`src/rtl/mem_stage_pkg.sv`:
```
// Shared definitions for the data-memory pipeline stage: funct3 size codes
// and the bus-handshake state encoding.
package mem_stage_pkg;

    localparam logic [2:0] F3_LB  = 3'b000;
    localparam logic [2:0] F3_LH  = 3'b001;
    localparam logic [2:0] F3_LW  = 3'b010;
    localparam logic [2:0] F3_LBU = 3'b100;
    localparam logic [2:0] F3_LHU = 3'b101;

    typedef enum logic [1:0] {
        S_IDLE = 2'd0,
        S_BUSY = 2'd1,
        S_DONE = 2'd2
    } mem_state_t;

endpackage

```
`src/rtl/load_store_align.sv`:
```
// Byte-lane steering for stores and alignment/extension for loads.
// Purely combinational; funct3 codes outside B/H/BU/HU behave as a word.
module load_store_align
    import mem_stage_pkg::*;
(
    input  logic [2:0]  funct3_i,
    input  logic [1:0]  off_i,
    input  logic [31:0] wdata_i,
    input  logic [31:0] rdata_i,
    output logic [3:0]  be_o,
    output logic [31:0] wdata_o,
    output logic [31:0] rdata_o,
    output logic        misaligned_o
);

    logic [31:0] shifted;

    // Decode size: lane enables, replicated store data, extended load data
    always_comb begin
        shifted      = rdata_i >> {off_i, 3'b000};
        be_o         = 4'hF;
        wdata_o      = wdata_i;
        rdata_o      = shifted;
        misaligned_o = 1'b0;
        case (funct3_i)
            F3_LB: begin
                be_o    = 4'b0001 << off_i;
                wdata_o = {4{wdata_i[7:0]}};
                rdata_o = {{24{shifted[7]}}, shifted[7:0]};
            end
            F3_LBU: begin
                be_o    = 4'b0001 << off_i;
                wdata_o = {4{wdata_i[7:0]}};
                rdata_o = {24'h000000, shifted[7:0]};
            end
            F3_LH: begin
                be_o         = 4'b0011 << off_i;
                wdata_o      = {2{wdata_i[15:0]}};
                rdata_o      = {{16{shifted[15]}}, shifted[15:0]};
                misaligned_o = off_i[0];
            end
            F3_LHU: begin
                be_o         = 4'b0011 << off_i;
                wdata_o      = {2{wdata_i[15:0]}};
                rdata_o      = {16'h0000, shifted[15:0]};
                misaligned_o = off_i[0];
            end
            F3_LW:   misaligned_o = (off_i != 2'b00);
            default: misaligned_o = (off_i != 2'b00);
        endcase
    end

endmodule

```
`src/rtl/data_mem_stage_block.sv`:
```
// Memory pipeline stage: launches one req/ack bus transaction per load or
// store, stalls the upstream pipeline while it is outstanding, and returns
// aligned load data with a one-cycle valid pulse.
module data_mem_stage_block
    import mem_stage_pkg::*;
#(
    parameter int unsigned TIMEOUT_CYCLES = 255
)
(
    input  logic        i_clk,
    input  logic        i_rst,
    input  logic [31:0] i_alu_result,
    input  logic [31:0] i_memory_data,
    input  logic        i_mem_read,
    input  logic        i_mem_write,
    input  logic [2:0]  i_funct3,
    output logic [31:0] o_m_e_foward_data,
    output logic [31:0] o_read_data,
    output logic        o_read_valid,
    output logic        o_stall,
    output logic        o_misaligned,
    output logic        o_bus_error,
    output logic        o_bus_req,
    output logic        o_bus_we,
    output logic [31:0] o_bus_addr,
    output logic [3:0]  o_bus_be,
    output logic [31:0] o_bus_wdata,
    input  logic        i_bus_ack,
    input  logic [31:0] i_bus_rdata
);

    // A zero timeout still needs a legal (unused) one-bit counter
    localparam int CNT_W = (TIMEOUT_CYCLES > 0) ? $clog2(TIMEOUT_CYCLES + 1) : 1;
    localparam logic [CNT_W-1:0] CNT_LAST =
        CNT_W'((TIMEOUT_CYCLES > 0) ? (TIMEOUT_CYCLES - 1) : 0);

    mem_state_t       state_q;
    logic [CNT_W-1:0] cnt_q;
    logic             req_q, we_q, rvalid_q, err_q;
    logic [31:0]      addr_q, wdata_q, rdata_q;
    logic [3:0]       be_q;
    logic [2:0]       funct3_q;
    logic [1:0]       off_q;

    logic        mem_op, accept, timeout_hit;
    logic [2:0]  sel_funct3;
    logic [1:0]  sel_off;
    logic [3:0]  lsa_be;
    logic [31:0] lsa_wdata, lsa_rdata;
    logic        lsa_mis;

    // Stores are steered from the live inputs; loads are extracted with the
    // size/offset captured at launch so the ack cycle does not depend on them.
    assign sel_funct3 = (state_q == S_IDLE) ? i_funct3 : funct3_q;
    assign sel_off    = (state_q == S_IDLE) ? i_alu_result[1:0] : off_q;

    load_store_align u_align (
        .funct3_i     (sel_funct3),
        .off_i        (sel_off),
        .wdata_i      (i_memory_data),
        .rdata_i      (i_bus_rdata),
        .be_o         (lsa_be),
        .wdata_o      (lsa_wdata),
        .rdata_o      (lsa_rdata),
        .misaligned_o (lsa_mis)
    );

    // Launch decision, stall and misalignment are combinational on the op cycle
    always_comb begin
        mem_op       = i_mem_read | i_mem_write;
        accept       = (state_q == S_IDLE) && mem_op && !lsa_mis;
        o_misaligned = (state_q == S_IDLE) && mem_op && lsa_mis;
        o_stall      = accept || (state_q == S_BUSY);
        timeout_hit  = (TIMEOUT_CYCLES != 0) && (cnt_q == CNT_LAST);
    end

    // Bus handshake FSM with timeout counter and registered results
    always_ff @(posedge i_clk or posedge i_rst) begin
        if (i_rst) begin
            state_q  <= S_IDLE;
            cnt_q    <= '0;
            req_q    <= 1'b0;
            we_q     <= 1'b0;
            addr_q   <= '0;
            be_q     <= '0;
            wdata_q  <= '0;
            funct3_q <= '0;
            off_q    <= '0;
            rdata_q  <= '0;
            rvalid_q <= 1'b0;
            err_q    <= 1'b0;
        end else begin
            rvalid_q <= 1'b0;
            err_q    <= 1'b0;
            case (state_q)
                S_IDLE: begin
                    if (accept) begin
                        req_q    <= 1'b1;
                        we_q     <= i_mem_write;
                        addr_q   <= {i_alu_result[31:2], 2'b00};
                        be_q     <= i_mem_write ? lsa_be : 4'hF;
                        wdata_q  <= lsa_wdata;
                        funct3_q <= i_funct3;
                        off_q    <= i_alu_result[1:0];
                        cnt_q    <= '0;
                        state_q  <= S_BUSY;
                    end
                end
                S_BUSY: begin
                    if (i_bus_ack) begin
                        req_q    <= 1'b0;
                        cnt_q    <= '0;
                        rvalid_q <= !we_q;
                        if (!we_q) begin
                            rdata_q <= lsa_rdata;
                        end
                        state_q  <= S_DONE;
                    end else if (timeout_hit) begin
                        req_q    <= 1'b0;
                        cnt_q    <= '0;
                        err_q    <= 1'b1;
                        rvalid_q <= !we_q;
                        if (!we_q) begin
                            rdata_q <= '0;
                        end
                        state_q  <= S_DONE;
                    end else if (TIMEOUT_CYCLES != 0) begin
                        cnt_q <= cnt_q + 1'b1;
                    end
                end
                S_DONE:  state_q <= S_IDLE;
                default: state_q <= S_IDLE;
            endcase
        end
    end

    assign o_m_e_foward_data = i_alu_result;
    assign o_read_data       = rdata_q;
    assign o_read_valid      = rvalid_q;
    assign o_bus_error       = err_q;
    assign o_bus_req         = req_q;
    assign o_bus_we          = we_q;
    assign o_bus_addr        = addr_q;
    assign o_bus_be          = be_q;
    assign o_bus_wdata       = wdata_q;

endmodule

```
`config.mk`:
```
export PLATFORM = asap7
export DESIGN_NAME = data_mem_stage_block
export DESIGN_NICKNAME = d
export VERILOG_FILES = /design/src/rtl/mem_stage_pkg.sv /design/src/rtl/load_store_align.sv /design/src/rtl/data_mem_stage_block.sv
export SDC_FILE = /design/constraint.sdc
export NUM_CORES = 1
export LEC_CHECK = 0
export BUFFER_PORTS_ARGS = -buffer_cell BUFx2_ASAP7_75t_R
export CAP_MARGIN = 30
export CORE_MARGIN = 1.5
export CORE_UTILIZATION = 54
export CORNER = WC
export DETAILED_ROUTE_END_ITERATION = 8
export HOLD_SLACK_MARGIN = 6.0
export PLACE_DENSITY = 0.89
export SLEW_MARGIN = 20
export SYNTH_ARGS = -nofsm -noshare
export SYNTH_HDL_FRONTEND = slang
export SYNTH_SLANG_ARGS = --single-unit
```
`constraint.sdc`:
```
# times in ps, capacitances in fF
create_clock -name i_clk -period 810 [get_ports i_clk]
set_input_delay 0 -clock i_clk [delete_from_list [all_inputs] [get_ports i_clk]]
set_output_delay 0 -clock i_clk [all_outputs]
set_load 2 [all_outputs]
```
`asap7_excerpts/config.mk`:
```
# Some lines of asap7/config.mk
# The design's config.mk overrides what is set with ?=.
export DONT_USE_CELLS          = *x1p*_ASAP7* *xp*_ASAP7*
export DONT_USE_CELLS          += SDF* ICG*
export IO_PLACER_H             ?= M4
export IO_PLACER_V             ?= M5
export PLACE_DENSITY ?= 0.60
export MIN_ROUTING_LAYER       ?= M2
export MIN_CLK_ROUTING_LAYER   ?= M4
export MAX_ROUTING_LAYER       ?= M7
```
`asap7_excerpts/tech.lef`:
```
# Some lines of asap7/lef/asap7_tech_1x_201209.lef
LAYER M1
  TYPE ROUTING ;
  DIRECTION VERTICAL ;
  PITCH 0.036 ;
  WIDTH 0.018 ;
END M1
LAYER M2
  TYPE ROUTING ;
  DIRECTION HORIZONTAL ;
  WIDTH 0.018 ;
  PITCH 0.045 0.036 ;
END M2
LAYER M3
  TYPE ROUTING ;
  DIRECTION VERTICAL ;
  PITCH 0.036 ;
  WIDTH 0.018 ;
END M3
LAYER M4
  TYPE ROUTING ;
  DIRECTION HORIZONTAL ;
  PITCH 0.048 ;
  WIDTH 0.024 ;
END M4
LAYER M5
  TYPE ROUTING ;
  DIRECTION VERTICAL ;
  PITCH 0.048 ;
  WIDTH 0.024 ;
END M5
LAYER M6
  TYPE ROUTING ;
  DIRECTION HORIZONTAL ;
  PITCH 0.064 ;
  WIDTH 0.032 ;
END M6
LAYER M7
  TYPE ROUTING ;
  DIRECTION VERTICAL ;
  PITCH 0.064 ;
  WIDTH 0.032 ;
  TYPE ROUTING ;
  DIRECTION VERTICAL ;
END M7
# Some lines of asap7/lef/asap7sc7p5t_28_R_1x_220121a.lef
SITE asap7sc7p5t
  CLASS CORE ;
  SIZE 0.054 BY 0.270 ;
END asap7sc7p5t
```
`asap7_excerpts/setRC.tcl`:
```
# Some lines of asap7/setRC.tcl
# kohm/um and fF/um, for estimates until the routed wires are extracted.
set_layer_rc -layer M2 -resistance 4.62311E-02 -capacitance 1.84542E-01
set_layer_rc -layer M3 -resistance 3.63251E-02 -capacitance 1.53955E-01
set_layer_rc -layer M4 -resistance 2.03083E-02 -capacitance 1.89434E-01
set_layer_rc -layer M5 -resistance 1.93005E-02 -capacitance 1.71593E-01
set_layer_rc -layer M6 -resistance 1.18619E-02 -capacitance 1.76146E-01
set_layer_rc -layer M7 -resistance 1.25311E-02 -capacitance 1.47030E-01
set_wire_rc -signal -resistance 3.23151E-02 -capacitance 1.73323E-01
set_wire_rc -clock -resistance 5.13971E-02 -capacitance 1.44549E-01
```
`asap7_excerpts/cells.lib`:
```
/* Parts of the Liberty data used for synthesis and timing (excerpt, values as in the source).
   Cells: for some kinds of gate, the type with the most instances after synthesis of run 1. It also
   covers part of the worst setup path after synthesis of run 1. Delay tables are given for some
   arcs of that path, cut to the rows and columns near its slews and loads. Where several tables fit
   an arc's edges, the slowest sets its delay; tables that set no delay on this path are left out.
   Further tables are examples, with their first few index points only. Units and nominal
   conditions, the same in each file, are given once. Everything else is left out. */
/* asap7/lib/NLDM/asap7sc7p5t_AO_RVT_SS_nldm_211120.lib.gz */
library (asap7sc7p5t_AO_RVT_SS_nldm_211120) {
  delay_model : table_lookup;
  capacitive_load_unit (1,ff);
  leakage_power_unit : "1pW";
  time_unit : "1ps";
  voltage_unit : "1V";
  nom_temperature : 100;
  nom_voltage : 0.63;
  operating_conditions (PVT_0P63V_100C) {
    process : 1;
    temperature : 100;
    voltage : 0.63;
  }
  lu_table_template (delay_template_7x7_x1) {
    variable_1 : input_net_transition;
    variable_2 : total_output_net_capacitance;
  }
  cell (AO21x1_ASAP7_75t_R) {
    area : 0.08748;
    pin (Y) {
      direction : output;
      function : "(A1 * A2) + (B)";
      timing () {
        related_pin : "A2";
        timing_sense : positive_unate;
        timing_type : combinational;
        cell_fall (delay_template_7x7_x1) {
          index_1 ("20, 40, 80");
          index_2 ("1.44, 2.88, 5.76");
          values ( \
            "37.2763, 45.1823, 59.6192", \
            "42.9665, 50.8931, 65.2625", \
            "51.1757, 59.4184, 74.1947" \
          );
        }
      }
    }
    pin (A1) {
      direction : input;
      capacitance : 0.514506;
    }
    pin (A2) {
      direction : input;
      capacitance : 0.528252;
    }
    pin (B) {
      direction : input;
      capacitance : 0.529141;
    }
  }
  cell (AO221x1_ASAP7_75t_R) {
    area : 0.1458;
    pin (Y) {
      direction : output;
      function : "(A1 * A2) + (B1 * B2) + (C)";
      timing () {
        related_pin : "C";
        timing_sense : positive_unate;
        timing_type : combinational;
        when : "(A1 * !A2 * B1 * !B2)";
        cell_fall (delay_template_7x7_x1) {
          index_1 ("5, 10, 20");
          index_2 ("0.72, 1.44");
          values ( \
            "44.5211, 50.0708", \
            "45.744, 51.2952", \
            "47.9478, 53.4969" \
          );
        }
      }
    }
    pin (A1) {
      direction : input;
      capacitance : 0.437155;
    }
    pin (A2) {
      direction : input;
      capacitance : 0.404668;
    }
    pin (B1) {
      direction : input;
      capacitance : 0.483656;
    }
    pin (B2) {
      direction : input;
      capacitance : 0.451061;
    }
    pin (C) {
      direction : input;
      capacitance : 0.447895;
    }
  }
}
/* asap7/lib/NLDM/asap7sc7p5t_INVBUF_RVT_SS_nldm_220122.lib.gz */
library (asap7sc7p5t_INVBUF_RVT_SS_nldm_211120) {
  lu_table_template (delay_template_7x7_x1) {
    variable_1 : input_net_transition;
    variable_2 : total_output_net_capacitance;
  }
  cell (BUFx12f_ASAP7_75t_R) {
    area : 0.26244;
    pin (Y) {
      direction : output;
      function : "A";
      timing () {
        related_pin : "A";
        timing_sense : positive_unate;
        timing_type : combinational;
        cell_fall (delay_template_7x7_x1) {
          index_1 ("10, 20");
          index_2 ("5.76, 11.52, 23.04");
          values ( \
            "25.4986, 28.969, 34.8363", \
            "29.0593, 32.5401, 38.3437" \
          );
        }
      }
    }
    pin (A) {
      direction : input;
      capacitance : 2.17579;
    }
  }
  cell (BUFx2_ASAP7_75t_R) {
    area : 0.0729;
    leakage_power () {
      value : 1885.9;
    }
    pin (Y) {
      direction : output;
      function : "A";
    }
    pin (A) {
      direction : input;
      capacitance : 0.5065;
    }
  }
  cell (INVx1_ASAP7_75t_R) {
    area : 0.04374;
    leakage_power () {
      value : 707.158;
    }
    pin (Y) {
      direction : output;
      function : "!A";
    }
    pin (A) {
      direction : input;
      capacitance : 0.578766;
    }
  }
}
/* asap7/lib/NLDM/asap7sc7p5t_OA_RVT_SS_nldm_211120.lib.gz */
library (asap7sc7p5t_OA_RVT_SS_nldm_211120) {
  lu_table_template (delay_template_7x7_x1) {
    variable_1 : input_net_transition;
    variable_2 : total_output_net_capacitance;
  }
  cell (OA21x2_ASAP7_75t_R) {
    area : 0.10206;
    leakage_power () {
      value : 2495.68;
    }
    pin (Y) {
      direction : output;
      function : "(A1 * B) + (A2 * B)";
      timing () {
        related_pin : "B";
        timing_sense : positive_unate;
        timing_type : combinational;
        when : "(A1 * !A2)";
        cell_rise (delay_template_7x7_x1) {
          index_1 ("10, 20, 40");
          index_2 ("1.44, 2.88");
          values ( \
            "32.7354, 38.5181", \
            "35.238, 41.0318", \
            "40.1875, 45.9779" \
          );
        }
      }
    }
    pin (A1) {
      direction : input;
      capacitance : 0.513005;
    }
    pin (A2) {
      direction : input;
      capacitance : 0.542924;
    }
    pin (B) {
      direction : input;
      capacitance : 0.531608;
    }
  }
}
/* asap7/lib/NLDM/asap7sc7p5t_SEQ_RVT_SS_nldm_220123.lib */
library (asap7sc7p5t_SEQ_RVT_SS_nldm_220123) {
  lu_table_template (delay_template_7x7) {
    variable_1 : input_net_transition;
    variable_2 : total_output_net_capacitance;
  }
  power_lut_template (passive_power_template_7x1) {
    variable_1 : input_transition_time;
  }
  cell (DFFASRHQNx1_ASAP7_75t_R) {
    area : 0.37908;
    leakage_power () {
      value : 4004.39;
    }
    pin (QN) {
      direction : output;
      function : "IQN";
      timing () {
        related_pin : "CLK";
        timing_sense : non_unate;
        timing_type : rising_edge;
        cell_fall (delay_template_7x7) {
          index_1 ("5, 10");
          index_2 ("1.44, 2.88, 5.76, 11.52");
          values ( \
            "89.6984, 103.894, 124.444, 157.11", \
            "91.5516, 105.75, 126.286, 158.988" \
          );
        }
      }
    }
    pin (CLK) {
      direction : input;
      capacitance : 0.433982;
      internal_power () {
        when : "(!D * !RESETN * !SETN * !QN)";
        rise_power (passive_power_template_7x1) {
          index_1 ("5, 10");
          values ( \
            "0.212268, 0.210696" \
          );
        }
      }
    }
    pin (D) {
      direction : input;
      capacitance : 0.527811;
    }
    pin (RESETN) {
      direction : input;
      capacitance : 0.704025;
    }
    pin (SETN) {
      direction : input;
      capacitance : 1.02641;
    }
    ff (IQN,IQNN) {
      clear : "!SETN";
      clocked_on : "CLK";
      next_state : "!D";
      preset : "!RESETN";
    }
  }
}
/* asap7/lib/NLDM/asap7sc7p5t_SIMPLE_RVT_SS_nldm_211120.lib.gz */
library (asap7sc7p5t_SIMPLE_RVT_SS_nldm_211120) {
  lu_table_template (delay_template_7x7_x1) {
    variable_1 : input_net_transition;
    variable_2 : total_output_net_capacitance;
  }
  cell (AND2x4_ASAP7_75t_R) {
    area : 0.1458;
    pin (Y) {
      direction : output;
      function : "(A * B)";
      timing () {
        related_pin : "A";
        timing_sense : positive_unate;
        timing_type : combinational;
        cell_fall (delay_template_7x7_x1) {
          index_1 ("20, 40, 80");
          index_2 ("2.88, 5.76");
          values ( \
            "33.8165, 38.4801", \
            "41.166, 45.7894", \
            "52.9337, 57.8123" \
          );
        }
      }
    }
    pin (A) {
      direction : input;
      capacitance : 0.952813;
    }
    pin (B) {
      direction : input;
      capacitance : 0.914873;
    }
  }
  cell (NAND2x1_ASAP7_75t_R) {
    area : 0.08748;
    pin (Y) {
      direction : output;
      function : "(!A) + (!B)";
      timing () {
        related_pin : "B";
        timing_sense : negative_unate;
        timing_type : combinational;
        cell_rise (delay_template_7x7_x1) {
          index_1 ("20, 40");
          index_2 ("0.72, 1.44");
          values ( \
            "17.548, 22.3197", \
            "23.1055, 29.3877" \
          );
        }
      }
    }
    pin (A) {
      direction : input;
      capacitance : 0.924899;
    }
    pin (B) {
      direction : input;
      capacitance : 0.924444;
    }
  }
}
```
### Use of the excerpt's cells after synthesis of run 1

Instances and area
* DFFASRHQNx1: count 117, area of all instances 44.352 µm²
* INVx1: count 113, area of all instances 4.943 µm²
* OA21x2: count 70, area of all instances 7.144 µm²
* BUFx2: count 64, area of all instances 4.666 µm²
* AO21x1: count 44, area of all instances 3.849 µm²
* NAND2x1: count 29, area of all instances 2.537 µm²
* AO221x1: count 10, area of all instances 1.458 µm²
* BUFx12f: count 2, area of all instances 0.525 µm²
* AND2x4: count 1, area of all instances 0.146 µm²
* types not in the excerpt (28): count 270, area of all instances 27.542 µm²
* all cells: count 720, area of all instances 97.161 µm²

### Cell delays on the worst setup path before layout of run 1

OpenSTA, ideal clock, no wires.

* path kind: register to register
* clock arrival at the launching flip-flop: 0.0 ps

Arc by arc
* DFFASRHQNx1: timing arc CLK -> QN, edge in and out rise -> fall, input transition 0.0 ps, fanout 5, output load 4.55 fF, arc delay 113.9 ps
* AND2x4: timing arc A -> Y, edge in and out fall -> fall, input transition 75.7 ps, fanout 2, output load 3.10 fF, arc delay 52.0 ps
* BUFx12f: timing arc A -> Y, edge in and out fall -> fall, input transition 17.9 ps, fanout 10, output load 6.13 fF, arc delay 28.5 ps
* AND3x1: timing arc C -> Y, edge in and out fall -> fall, input transition 13.1 ps, fanout 1, output load 0.45 fF, arc delay 23.5 ps
* AO221x1: timing arc C -> Y, edge in and out fall -> fall, input transition 10.0 ps, fanout 1, output load 0.59 fF, arc delay 44.7 ps
* BUFx3: timing arc A -> Y, edge in and out fall -> fall, input transition 18.2 ps, fanout 6, output load 4.02 fF, arc delay 35.1 ps
* AO21x1: timing arc A2 -> Y, edge in and out fall -> fall, input transition 20.9 ps, fanout 6, output load 3.20 fF, arc delay 47.1 ps
* BUFx3: timing arc A -> Y, edge in and out fall -> fall, input transition 38.8 ps, fanout 10, output load 5.69 fF, arc delay 45.5 ps
* BUFx6f: timing arc A -> Y, edge in and out fall -> fall, input transition 26.5 ps, fanout 10, output load 9.24 fF, arc delay 37.9 ps
* NAND2x1: timing arc B -> Y, edge in and out fall -> rise, input transition 22.9 ps, fanout 1, output load 0.53 fF, arc delay 17.0 ps
* OA21x2: timing arc B -> Y, edge in and out rise -> rise, input transition 34.7 ps, fanout 1, output load 0.53 fF, arc delay 35.2 ps

* data arrival time: 480.5 ps
* data required time: 776.0 ps
* setup slack: 295.5 ps

==> results of run 1 <==
## kinds of logic (layout without fill, tap and decap cells)
| kind of cell | after synthesis | in the layout |
|---|---|---|
| AO/OA/AOI/OAI | 195 | 195 |
| other | 2 | 119 |
| flip-flops | 117 | 117 |
| AND/OR/NAND/NOR | 214 | 214 |
| XOR/XNOR | 1 | 1 |
| buffers and inverters | 191 | 707 |
## registers in the layout, indices dropped and copies added (netlist names)
| name | count |
|---|---|
| cnt_q | 8 |
| funct3_q | 3 |
| o_bus_addr | 30 |
| o_bus_be | 4 |
| o_bus_error | 1 |
| o_bus_req | 1 |
| o_bus_wdata | 32 |
| o_bus_we | 1 |
| o_read_data | 32 |
| o_read_valid | 1 |
| off_q | 2 |
| state_q | 2 |
## worst min path at each step
| stage | startpoint | to | slack, ps | cells after the start |
|---|---|---|---|---|
| detailed placement | i_rst | o_bus_wdata[18] | 38 | 2 |
| CTS | i_bus_rdata[19] | o_read_data[19] | -49 | 4 |
| floorplan | i_funct3[0] | funct3_q[0] | 15 | 1 |
| global placement | i_rst | o_bus_addr[7] | 38 | 2 |
| global route | i_bus_rdata[17] | o_read_data[17] | 7 | 6 |
| finish | i_mem_read | off_q[0] | 9 | 5 |
## metrics by stage
| stage | hold slack [ps] | utilization, % | instances | power, mW | setup WS [ps] |
|---|---|---|---|---|---|
| floorplan | 14.8 | - | 837 | 0.590 | 257 |
| global placement | 38.2 | 66.1 | 1106 | 0.677 | 155 |
| detailed placement | 38.5 | 66.1 | 1106 | 0.683 | 141 |
| CTS | -48.7 | 78.3 | 1363 | 0.888 | 50.3 |
| global route | 6.93 | 82.2 | 1451 | 0.942 | 13.8 |
| finish | 8.95 | 82.2 | 1451 | 0.918 | 32.0 |
## power breakdown
part / leakage [nW] / internal, mW / switching (mW)
clock: 100 / 0.0924 / 0.0544
sequential: 285 / 0.218 / 0.0309
combinational: 1150 / 0.260 / 0.261
total: 1540 / 0.570 / 0.346
## cell type report
| cell class | instances | area share, % |
|---|---|---|
| Clock inverter | 6 | 0.340 |
| Clock buffer | 23 | 3.09 |
| Timing Repair Buffer | 564 | 28.8 |
| Tap cell | 98 | 1.96 |
| Inverter | 114 | 3.47 |
| Multi-Input combinational cell | 410 | 28.4 |
| Tie cell | 119 | 3.57 |
| Sequential cell | 117 | 30.4 |
## metal layers
metal	vias to the layer above	wire, µm	GRT usage (%)	part of all wire (%)
M5	2	238	5.89	7.2
M3	1145	1640	27.0	50
M2	5189	918	26.6	28
M4	223	500	3.99	15
M1	3479	-	-	-
M7	-	0	0	0
M6	0	0	0	0
## cell usage after synthesis (all sizes together) (9+ instances only)
library cell,instances
AND2,31
AND3,57
AO21,44
AO221,10
AOI21,14
AOI211,9
BUF,77
DFFASRHQN,117
INV,114
NAND2,30
OA21,70
OA211,12
OAI22,15
OR2,52
OR3,26
## timing repair
item                                    4_1_cts  5_1_grt
endpoints found under the setup margin        0        0
hold endpoints to repair                    149       78
hold buffers                                228       86
## placed cells by master (no fill, tap or decap), drive strengths merged
| master | Yosys | final |
|---|---|---|
| AOI22 | 1 | 1 |
| OR4 | 2 | 2 |
| OA21 | 70 | 70 |
| OR2 | 52 | 52 |
| AO211 | 1 | 1 |
| AO22 | 4 | 4 |
| OA211 | 12 | 12 |
| AOI211 | 9 | 9 |
| DFFASRHQN | 117 | 117 |
| OAI22 | 15 | 15 |
| AO221 | 10 | 10 |
| TIEHI | 1 | 117 |
| AND5 | 1 | 1 |
| NOR2 | 7 | 7 |
| NAND3 | 1 | 1 |
| BUF | 77 | 587 |
| AND4 | 5 | 5 |
| OAI21 | 7 | 7 |
| AND2 | 31 | 31 |
| NOR3 | 1 | 1 |
| OR5 | 1 | 1 |
| AND3 | 57 | 57 |
| NAND2 | 30 | 30 |
| INV | 114 | 120 |
| AO32 | 7 | 7 |
| AOI21 | 14 | 14 |
| OR3 | 26 | 26 |
| AO21 | 44 | 44 |
| TIELO | 1 | 2 |
| XNOR2 | 1 | 1 |
| AO31 | 1 | 1 |
## critical path, stage by stage, from the launching register on
cell and delay, ps:
DFFASRHQNx1 125, NAND2x2 86, NAND2x1 37, BUFx2 76, NAND2x1 68, BUFx2 108
AOI211x1 66, BUFx2 47, AO21x1 35, BUFx2 32, OAI22x1 20, BUFx2 37
==> metrics.txt, run 1 <==
register area=44.4 µm²; Final nets=1447; sequential area share after synthesis=45.6%; max_slew headroom=26.5%; Worst R2R End=o_read_data[5]; Syn Inst Count=720; Avg Vias per Cell=6.92; # H-tree levels=4; Remaining DRCs=0; YS warnings=1; clk sinks=117; RR Startpoint=state_q[1]; crit path DAT=866 ps; Synth top area share=45.6%; core box area=177 µm²; via count=10.0k; area share of fa/ha/maj cells after synthesis=0%; fraction of layout cells with a size suffix above 1=56.5%; simple-gate portion of the synthesized area=19.7%; DP Wirelength=1.92 mm; FILL cells=639; I/O pin total=242; worst slew pin tran=235 ps; fmax=1.29 GHz; Antenna diodes=0; router iterations before antenna repair=4; Post-synth ARST share=100%; Period minus WS final=778 ps; largest family of logic cells by synthesized area=compound AO/OA/AOI/OAI gates; root buf cell=BUFx4; Setup crit start=state_q[1]; synthesized area=97.2 µm²; Critical Path End=o_read_data[5]; Cell Area, Placed=117 µm²; largest net degree at the start of global routing=83; Max Transition Viols Final=0; Num CTS Buffers=17; Multi-input gate area=41.3 µm²; worst r2r path cells=11; Layout area overhead=50.0%; period utilisation layout=96.1%; RSZ-0062 raised after global routing=no; routed wire length=3.30 mm; Max IR drop VDD=2180 µV; CP Max Fanout=22; vias in the first global route=8569; Routed Antenna Nets=0; remaining global-route overflow=0; P per Cell Area=6300 mW/mm²; status=complete, no violations; Min-Delay Path Class=in2reg; largest area contributor in the netlist=DFFASRHQNx1; crit end category=register; Fin. Hold Viols=0; top cells by area, synth=DFFASRHQNx1, OA21x2, AND3x1, INVx1, BUFx2; ys flop type=DFFASRHQNx1; Setup violations, final=0; # Post-CTS Setup Buffers=0; die area=269 µm²; setup TNS=0 ps; Clk Latency, worst-skew pair=123 ps; Chip Height=16.4 µm; Startpoint Class=register; Max Cap Viol=0; TritonCTS clock tree=done; Yosys cell types=37; Mean Syn Cell Area=0.135 µm²; global-route wire length before repair=4.44 mm; CTS clk-pin slew, worst paths=21 ps; worst reg2reg setup slack=32 ps; Port Buffers=239; width of the chip=16.4 µm; Clock Path Buffers=2; drt wl/cell=2.27 µm; Compound-Gate Fraction of Synth Area=22.7%; final design instance area without fill=146 µm²; Initial Util=54.8%; xor/xnor share of the synthesized area=0.165%; GP Congestion=0.580; critical path type=reg2reg; Leak=1540 nW; post-CTS resize count=0; 1st-iter DRT viols=287; Yosys reg bits=117; Clock Skews=8.49 ps; Critical Path RT=898 ps; GRT Total Usage=13.0%; # rows=49
Power figures use the tool's default switching activity.
==> inputs of run 2 (changes only) <==
- CORE_ASPECT_RATIO: default -> 1.75
- CORE_UTILIZATION: 54 -> 45
- PLACE_DENSITY: 0.89 -> 0.77
==> metrics.txt, run 2 (synthesis results as in run 1) <==
status=complete, no violations; fraction of layout cells with a size suffix above 1=57.4%; wire length on M2=924 µm; Clk Latency, worst-skew pair=126 ps; Fin. Hold Viols=0; P per Cell Area=6180 mW/mm²; # Post-CTS Setup Buffers=0; Total Power=922 µW; Max IR drop VDD=3460 µV; Max Cap Viol=0; final cell count without fillers=1522; Pint=584 µW; Num CTS Buffers=17; remaining global-route overflow=0; Routed Antenna Nets=0; Comb power frac=55.9%; worst hold stages=6; Cell Area, Placed=119 µm²; via count=9682; I/O pin total=242; FILL cells=988; width of the chip=14.1 µm; root buf cell=BUFx4; RSZ-0062 raised after global routing=no; # H-tree levels=4; setup TNS=0 ps; die area=317 µm²; Worst R2R End=o_read_data[2]; Sw Pwr=336 µW; Port Buffers=239; Clock Path Buffers=2; Remaining DRCs=0; routed wire length=3.09 mm; largest net degree at the start of global routing=79; Critical Path Slowest Stage Cell=DFFASRHQNx1; Critical Path RT=901 ps; Hold Path Origin=i_alu_result[20]; crit end category=register; Startpoint Class=register; Most Frequent Cell on Critical Path=BUFx2; # rows=71; worst r2r path cells=11; final design instance area without fill=149 µm²; Antenna diodes=0; Setup violations, final=0; Min-Delay Path Class=in2reg; Sw Share=36.4%; CP Max Fanout=22; Layout area overhead=53.6%; Hold Buf Count CTS=240; RR Startpoint=state_q[1]; Final nets=1472; M4 routed WL=297 µm; fin util=70.3%; vias in the first global route=8539; Clk pwr share=17.1%; critical-path cell list=NAND2x2 > NAND2x1 > BUFx2 > NAND2x1 > BUFx2 > AOI211x1 > BUFx2 > AO21x1 > BUFx2 > OAI22x1 > BUFx2; Period minus WS final=731 ps; global-route wire length before repair=4.40 mm; fmax=1.37 GHz; router iterations before antenna repair=4; Clock Skews=7.77 ps; Flop pwr share=27.0%; Max Transition Viols Final=0; Initial Util=45.8%; worst reg2reg setup slack=79 ps; CTS clk-pin slew, worst paths=21 ps; Setup crit start=state_q[1]; clk sinks=117; most common cell after layout, fill and taps aside=BUFx2; most frequent cells in the layout=BUFx2, DFFASRHQNx1, TIEHIx1; crit path DAT=822 ps; TritonCTS clock tree=done; drt wl/cell=2.03 µm; Worst Hold Path EP=o_bus_addr[20]; GP Congestion=0.553; slowest stage delay, CP=124 ps; worst slew pin tran=228 ps; max_slew headroom=28.6%; critical path type=reg2reg; Leak=1580 nW; GRT Total Usage=10.9%; core box area=212 µm²; M3 Wirelength=1.61 mm; Avg Vias per Cell=6.36; Placed Instances=1154; period utilisation layout=90.2%; Chip Height=22.4 µm; 1st-iter DRT viols=162; DP Wirelength=2.00 mm
run 2: worst max-delay path: cells and delay by family (launching register included):
kind	cells	cell delay [ps]
buf+inv	5	282
simple gates	3	173
flops	1	124
compound gates	3	109
run 2: final cells by class:
type / instances / area, µm² / area share [%]
Tap cell: 142 / 4.14 / 2.77
Timing Repair Buffer: 589 / 43.8 / 29.3
Tie cell: 119 / 5.21 / 3.49
Sequential cell: 117 / 44.4 / 29.7
Multi-Input combinational cell: 410 / 41.3 / 27.7
Clock buffer: 27 / 5.09 / 3.41
Clock inverter: 4 / 0.335 / 0.225
Inverter: 114 / 5.06 / 3.39
run 2: worst max-delay path by stage:
stage / slack (ps) / endpoint / cells past startpoint
3_3_place_gp: 190 / o_bus_be[3] / 7
5_1_grt: 50 / o_read_data[6] / 11
4_1_cts: 95 / o_read_data[0] / 11
3_5_place_dp: 184 / o_read_data[0] / 8
6_report: 79 / o_read_data[2] / 11
2_1_floorplan: 257 / cnt_q[0] / 1
run 2: power by group through the flow:
stage / clock [mW] / sequential [mW] / combinational, mW
after global routing: 0.164 / 0.251 / 0.537
after CTS: 0.159 / 0.248 / 0.495
after floorplan: 0 / 0.247 / 0.343
after global placement: 0 / 0.249 / 0.429
after detailed placement: 0 / 0.250 / 0.434
final: 0.158 / 0.249 / 0.516
run 2: layer usage:
layer / track usage [%] / share of wire [%] / vias up
M7: 0 / 0 / -
M6: 0 / 0 / 0
M5: 6.05 / 8.3 / 0
M4: 3.01 / 9.6 / 234
M3: 23.5 / 52 / 778
M2: 20.6 / 30 / 5139
M1: - / - / 3531
run 2: metrics by stage:
stage                     worst slack [ps]  hold WS, ps
after global placement                 190         42.0
after detailed placement               184         42.2
after floorplan                        257         14.8
final                                 79.1         13.0
after CTS                             95.2        -55.0
after global routing                  49.7         6.19
